===== src/rtl/multdiv_seq_pkg.sv =====
// multdiv_seq_pkg: shared types and constants for the multdiv sequencer.
// State encoding, status register index and exception status codes.
package multdiv_seq_pkg;

  typedef enum logic [1:0] {
    IDLE  = 2'd0,
    START = 2'd1,
    BUSY  = 2'd2,
    WRITE = 2'd3
  } md_state_e;

  localparam logic [4:0]  RSTATUS_REG = 5'd30;
  localparam logic [31:0] RS_MULT_OVF = 32'd4;
  localparam logic [31:0] RS_DIV_EXC  = 32'd5;
  localparam logic [31:0] RS_WATCHDOG = 32'd6;

  function automatic logic [31:0] exc_code(
    input logic is_div
  );
    return is_div ? RS_DIV_EXC : RS_MULT_OVF;
  endfunction

endpackage


===== src/rtl/multdiv_sequencer.sv =====
// multdiv_sequencer: issues mult/div to multdiv, stalls DX, and merges the
// late result into the regfile write port behind MW-stage writes.
// Ports: clock/reset (sync, active-high); issue_* from DX; busy stall;
// md_* to/from multdiv; pipe_* MW write request; ctrl_*/data_writeReg
// to the register file. Optional MULTDIV_WATCHDOG_EN aborts a hung
// BUSY after WATCHDOG_CYCLES cycles with status code 6 in r30.
module multdiv_sequencer
  import multdiv_seq_pkg::*;
#(
  parameter int WATCHDOG_CYCLES = 64
) (
  input  logic        clock,
  input  logic        reset,
  input  logic        issue_valid,
  input  logic        issue_div,
  input  logic [4:0]  issue_rd,
  input  logic [31:0] issue_a,
  input  logic [31:0] issue_b,
  output logic        busy,
  output logic        md_done,
  output logic [31:0] md_operandA,
  output logic [31:0] md_operandB,
  output logic        md_ctrl_MULT,
  output logic        md_ctrl_DIV,
  input  logic [31:0] md_result,
  input  logic        md_exception,
  input  logic        md_resultRDY,
  input  logic        pipe_we,
  input  logic [4:0]  pipe_wreg,
  input  logic [31:0] pipe_wdata,
  output logic        ctrl_writeEnable,
  output logic [4:0]  ctrl_writeReg,
  output logic [31:0] data_writeReg
);

  md_state_e   state;
  logic        op_div;
  logic [4:0]  op_rd;
  logic [31:0] hold_data;
  logic        hold_exc;

`ifdef MULTDIV_WATCHDOG_EN
  localparam logic [7:0] WD_LAST = 8'(WATCHDOG_CYCLES - 1);
  logic [7:0] wd_cnt;
`else
  logic [7:0] unused_wd;
  assign unused_wd = 8'(WATCHDOG_CYCLES);
`endif

  always_ff @(posedge clock) begin
    if (reset) begin
      state        <= IDLE;
      busy         <= 1'b0;
      md_ctrl_MULT <= 1'b0;
      md_ctrl_DIV  <= 1'b0;
      md_operandA  <= '0;
      md_operandB  <= '0;
      op_div       <= 1'b0;
      op_rd        <= '0;
      hold_data    <= '0;
      hold_exc     <= 1'b0;
`ifdef MULTDIV_WATCHDOG_EN
      wd_cnt       <= '0;
`endif
    end else begin
      md_ctrl_MULT <= 1'b0;
      md_ctrl_DIV  <= 1'b0;
      unique case (state)
        IDLE: begin
          if (issue_valid) begin
            state        <= START;
            busy         <= 1'b1;
            md_ctrl_MULT <= ~issue_div;
            md_ctrl_DIV  <= issue_div;
            md_operandA  <= issue_a;
            md_operandB  <= issue_b;
            op_div       <= issue_div;
            op_rd        <= issue_rd;
          end
        end
        START: begin
          state <= BUSY;
`ifdef MULTDIV_WATCHDOG_EN
          wd_cnt <= '0;
`endif
        end
        BUSY: begin
          // Ready beats the watchdog when both land on the same edge.
          if (md_resultRDY) begin
            state     <= WRITE;
            hold_exc  <= md_exception;
            hold_data <= md_exception ? exc_code(op_div)
                                      : md_result;
          end
`ifdef MULTDIV_WATCHDOG_EN
          else if (wd_cnt == WD_LAST) begin
            state     <= WRITE;
            hold_exc  <= 1'b1;
            hold_data <= RS_WATCHDOG;
          end else begin
            wd_cnt <= wd_cnt + 8'd1;
          end
`endif
        end
        WRITE: begin
          if (!pipe_we) begin
            state <= IDLE;
            busy  <= 1'b0;
          end
        end
        default: begin
          state <= IDLE;
          busy  <= 1'b0;
        end
      endcase
    end
  end

  // Pipeline owns the port; the held result only drains on a free cycle.
  always_comb begin
    ctrl_writeEnable = pipe_we;
    ctrl_writeReg    = pipe_wreg;
    data_writeReg    = pipe_wdata;
    md_done          = 1'b0;
    if (state == WRITE && !pipe_we) begin
      md_done          = 1'b1;
      ctrl_writeEnable = hold_exc | (op_rd != 5'd0);
      ctrl_writeReg    = hold_exc ? RSTATUS_REG : op_rd;
      data_writeReg    = hold_data;
    end
    if (reset) begin
      ctrl_writeEnable = 1'b0;
      md_done          = 1'b0;
    end
  end

endmodule


===== config.mk =====
export PLATFORM = asap7
export DESIGN_NAME = multdiv_sequencer
export DESIGN_NICKNAME = d
export VERILOG_FILES = /design/src/rtl/multdiv_seq_pkg.sv /design/src/rtl/multdiv_sequencer.sv
export SDC_FILE = /design/constraint.sdc
export NUM_CORES = 1
export LEC_CHECK = 0
export BUFFER_PORTS_ARGS = -buffer_cell BUFx2_ASAP7_75t_R
export CORE_AREA = 1.5 1.5 13 13.2
export CORNER = WC
export CTS_CLUSTER_SIZE = 16
export DETAILED_ROUTE_END_ITERATION = 12
export DIE_AREA = 0 0 14.5 14.7
export PLACE_DENSITY = 0.9
export SKIP_CTS_REPAIR_TIMING = 1
export SLEW_MARGIN = 40
export SYNTH_ARGS = -nofsm -noshare
export SYNTH_HDL_FRONTEND = slang
export SYNTH_SLANG_ARGS = --single-unit
export TNS_END_PERCENT = 10

===== constraint.sdc =====
# times in ps, capacitances in fF
create_clock -name clock -period 655 [get_ports clock]
set_input_delay 196.5 -clock clock [delete_from_list [all_inputs] [get_ports clock]]
set_output_delay 196.5 -clock clock [all_outputs]
set_load 1 [all_outputs]

==> run summary <==
Setup violations remaining at the end of the flow were counted as 0. In this run the power density over the cells is 4000 nW/um^2. The tool flagged a number of max-cap violations equal to 0.

By area the synthesized netlist is led by DFFHQNx1 47%, AO22x2 15%, AO21x1 8.8%. The first global-routing pass estimated 2690 um of wire. The tools report the number of sinks driven by the clock tree as 108.

The worst min-delay path category is flop to flop. The source of the critical timing path is pipe_we. The die is 14.5 um wide. The tools report the count of final max-slew check failures as 0.

The tools report the overall die area as 213 sq um. For the largest voltage drop on the vdd net, the log shows 2.15 mV. The wire-length estimate of the detail-placed layout is 1420 um. The area share of the largest cell type after synthesis came out at 0.473. On the critical path, the stage with the largest delay is an instance of OR3x1. The tools report the wire length reported by the detailed router as 1800 um.

The number of detailed-route iterations in the first pass was 4; the peak fanout along the critical path was 17. The setup slack of the most critical reg-to-reg path was 180 ps. Summing over every cut layer, the via total after detailed routing is 5508.

The remaining global-route overflow was 0; the global routing M3 resource utilization was 0.173. In the post-route analysis, the smallest setup slack over all paths is 15.7 ps. For the number of nets at the end of the flow, the log shows 880.

Ranked by instance count, the synthesized netlist is headed by 108 x DFFHQNx1, 80 x INVx1, 69 x AO22x2. The cell at the root of the clock tree was BUFx4. TritonCTS built the clock tree.

The number of flip-flops and latches in the synthesized netlist is 108, and the average vias per placed instance is 6.68. The worst hold slack after final layout came out at 94.7 ps. The total inserted antenna cells was 0; the global routing usage summed across all routing layers was 0.0993.

The tools report the count of warnings emitted by yosys as 1. The worst register-to-register path ends at md_operandB[7]. The core region is 130 sq um.

Counting every net in the synthesized netlist gives 639. The fraction of registers with async set/reset was 0; the total CTS buffers was 9. The tools report the sequential cell area as 31.5 sq um. The worst clock skew came out at 7.18 ps.

The largest total area in the synthesized netlist belongs to DFFHQNx1. The run gives 0.513 as the initial standard-cell utilization of the core. After filler insertion, the fill cell instance count of the layout stands at 573. At the pin with the least slew margin, the transition time is 184 ps. The logs give 2 for the number of buffers between clock root and the deepest sink and 0 for the DRC violations left.

The netlist area before placement was 66.6 sq um. The run gives 251 as the total I/O pin count. The launch instance of the worst register-to-register path was state[1]. The number of hold violations in the final report came out at 0. The endpoint type of the worst setup path is an output pin. For the number of global-route vias before repair, the log shows 5303. In this run the mean area of a mapped cell was 0.135 sq um. Once detail routing completed, the nets flagged for antenna violations numbered 0. At the end of routability-driven placement, the weighted congestion stood at 0.575. Summing all multi-input logic gate instances after layout gives 28.0 sq um. The tools report the critical path launch point type as an input port. Setup repair after global routing left no endpoint under its margin. The M2 capacity usage during global routing is 0.194. The analysis attributes to cell leakage a power of 1140 nW. The floorplan step set the die height to 14.7 um. The distinct cell type count of the synthesized netlist was 21; the routed length per placed instance was 2.19 um. Leading cell type by number of instances after synthesis: DFFHQNx1. In this run, the number of DRC markers left after iteration 0 of detailed routing was 145. At the later pin of the worst-skew pair, clock insertion delay measures 97 ps. The clock-pin slew of the registers on the worst-case setup and hold paths is 48 ps. The M4 global-route usage is 0.0850.

Walking the worst path, the cells encountered are BUFx2 > OR3x1 > BUFx6f > BUFx6f > NOR2x1 > AO21x1 > BUFx2. For the number of cell rows, the log shows 42. Static timing analysis puts the maximum clock frequency at 1560 MHz. The ratio of cells with drive above 1 in the final layout came out at 0.503. The layer carrying the most global-route usage was M2. The fraction of the yosys area taken by sequential cells was 0.473; the non-filler instance count after layout was 824.

In the synthesized netlist the dominant register cell turns out to be DFFHQNx1. The critical path ends at data_writeReg[21]. The run gives 0.426 as the worst max-slew margin expressed relative to the limit. Compared with the post-synthesis result, the final layout area differs by 34.5%. The tools report the required time at the endpoint of the critical path as 459 ps. The run finished with clean final reports.

In this run the number of H-tree levels came out at 3. During placement, the flow inserted port buffers numbering 250. In this run, placement finished with an instance count of 801. Entering global routing, the biggest net connects 71 pins. The cell count after synthesis is 494, and the pre-CTS setup slack is 14.9 ps. The worst setup path is of the input port to output pin kind. For the finished layout, the period the worst path requires is 639 ps. The worst-case reg-to-reg path depth was 6. For this run, the slowest stage of the critical path takes 56 ps. The post-route fraction of the period consumed by the critical path is 0.976, and the endpoint arrival time on the critical path is 443 ps.
==> metrics by stage <==
stage | util | cell area [sq um] | total power, mW | setup TNS [ps]
6_report | 0.690 | 89.6 | 0.359 | 0
5_1_grt | 0.690 | 89.6 | 0.367 | 0
4_1_cts | 0.683 | 88.7 | 0.358 | -102
3_5_place_dp | 0.660 | 85.6 | 0.237 | 0
3_3_place_gp | 0.660 | 85.6 | 0.236 | 0
2_1_floorplan | - | 66.6 | 0.211 | 0
==> worst min path at each step <==
stage | from | endpoint | slack, ps | depth (start not counted)
finish | md_operandA[27] | md_operandA[27] | 95 | 2
detailed placement | md_operandA[27] | md_operandA[27] | 94 | 2
CTS | md_operandA[27] | md_operandA[27] | 95 | 2
global route | md_operandB[10] | md_operandB[10] | 98 | 2
floorplan | hold_data[0] | hold_data[0] | 86 | 1
global placement | hold_data[0] | hold_data[0] | 93 | 1
==> power breakdown <==
part	internal, mW	total, mW	leakage (nW)	switching, mW
Combinational	0.0330	0.0615	791	0.0278
Sequential	0.166	0.171	287	0.00389
Clock	0.0741	0.127	62.6	0.0525
==> placed cells by master (no fill, tap or decap), drive strengths merged, types with 4 or more instances in the layout <==
master / n
BUF: 288
DFFHQN: 108
INV: 82
AO22: 69
AO21: 67
NOR2: 64
AND4: 30
AND3: 6
AOI21: 4
NAND2: 4
==> flip-flops by register name, indices dropped and copies added, names as in the netlist <==
signal / flops
op_rd: 5
hold_exc: 1
md_operandA: 32
busy: 1
md_ctrl_DIV: 1
md_operandB: 32
hold_data: 32
state: 2
md_ctrl_MULT: 1
op_div: 1
==> metal layers <==
metal / wire length, um / vias up
M1: - / 2139
M2: 614 / 2788
M3: 728 / 478
M4: 348 / 103
M5: 111 / 0
M6: 0 / 0
M7: 0 / -
==> logic make-up (layout without fill, tap and decap cells) <==
kind of cell | Yosys count | count (layout) | synth area share
buffers and inverters | 124 | 370 | 0.107
flip-flops | 108 | 108 | 0.473
AND/OR/NAND/NOR | 113 | 113 | 0.157
AO/OA/AOI/OAI | 149 | 149 | 0.264
==> cell type report <==
class                   instances  share of cell area
flip-flops and latches        108               0.352
clock buffers                  14              0.0320
well taps                      84              0.0273
multi-input cells             262               0.313
repair buffers                274               0.235
inverters                      80              0.0392
clock inverters                 2             0.00244
==> critical path, delay by kind of cell <==
| kind | cells | cell delay (ps) |
|---|---|---|
| buf+inv | 4 | 141 |
| compound gates | 1 | 27 |
| simple gates | 2 | 74 |
No activity file was read; power rests on OpenSTA's default activity.
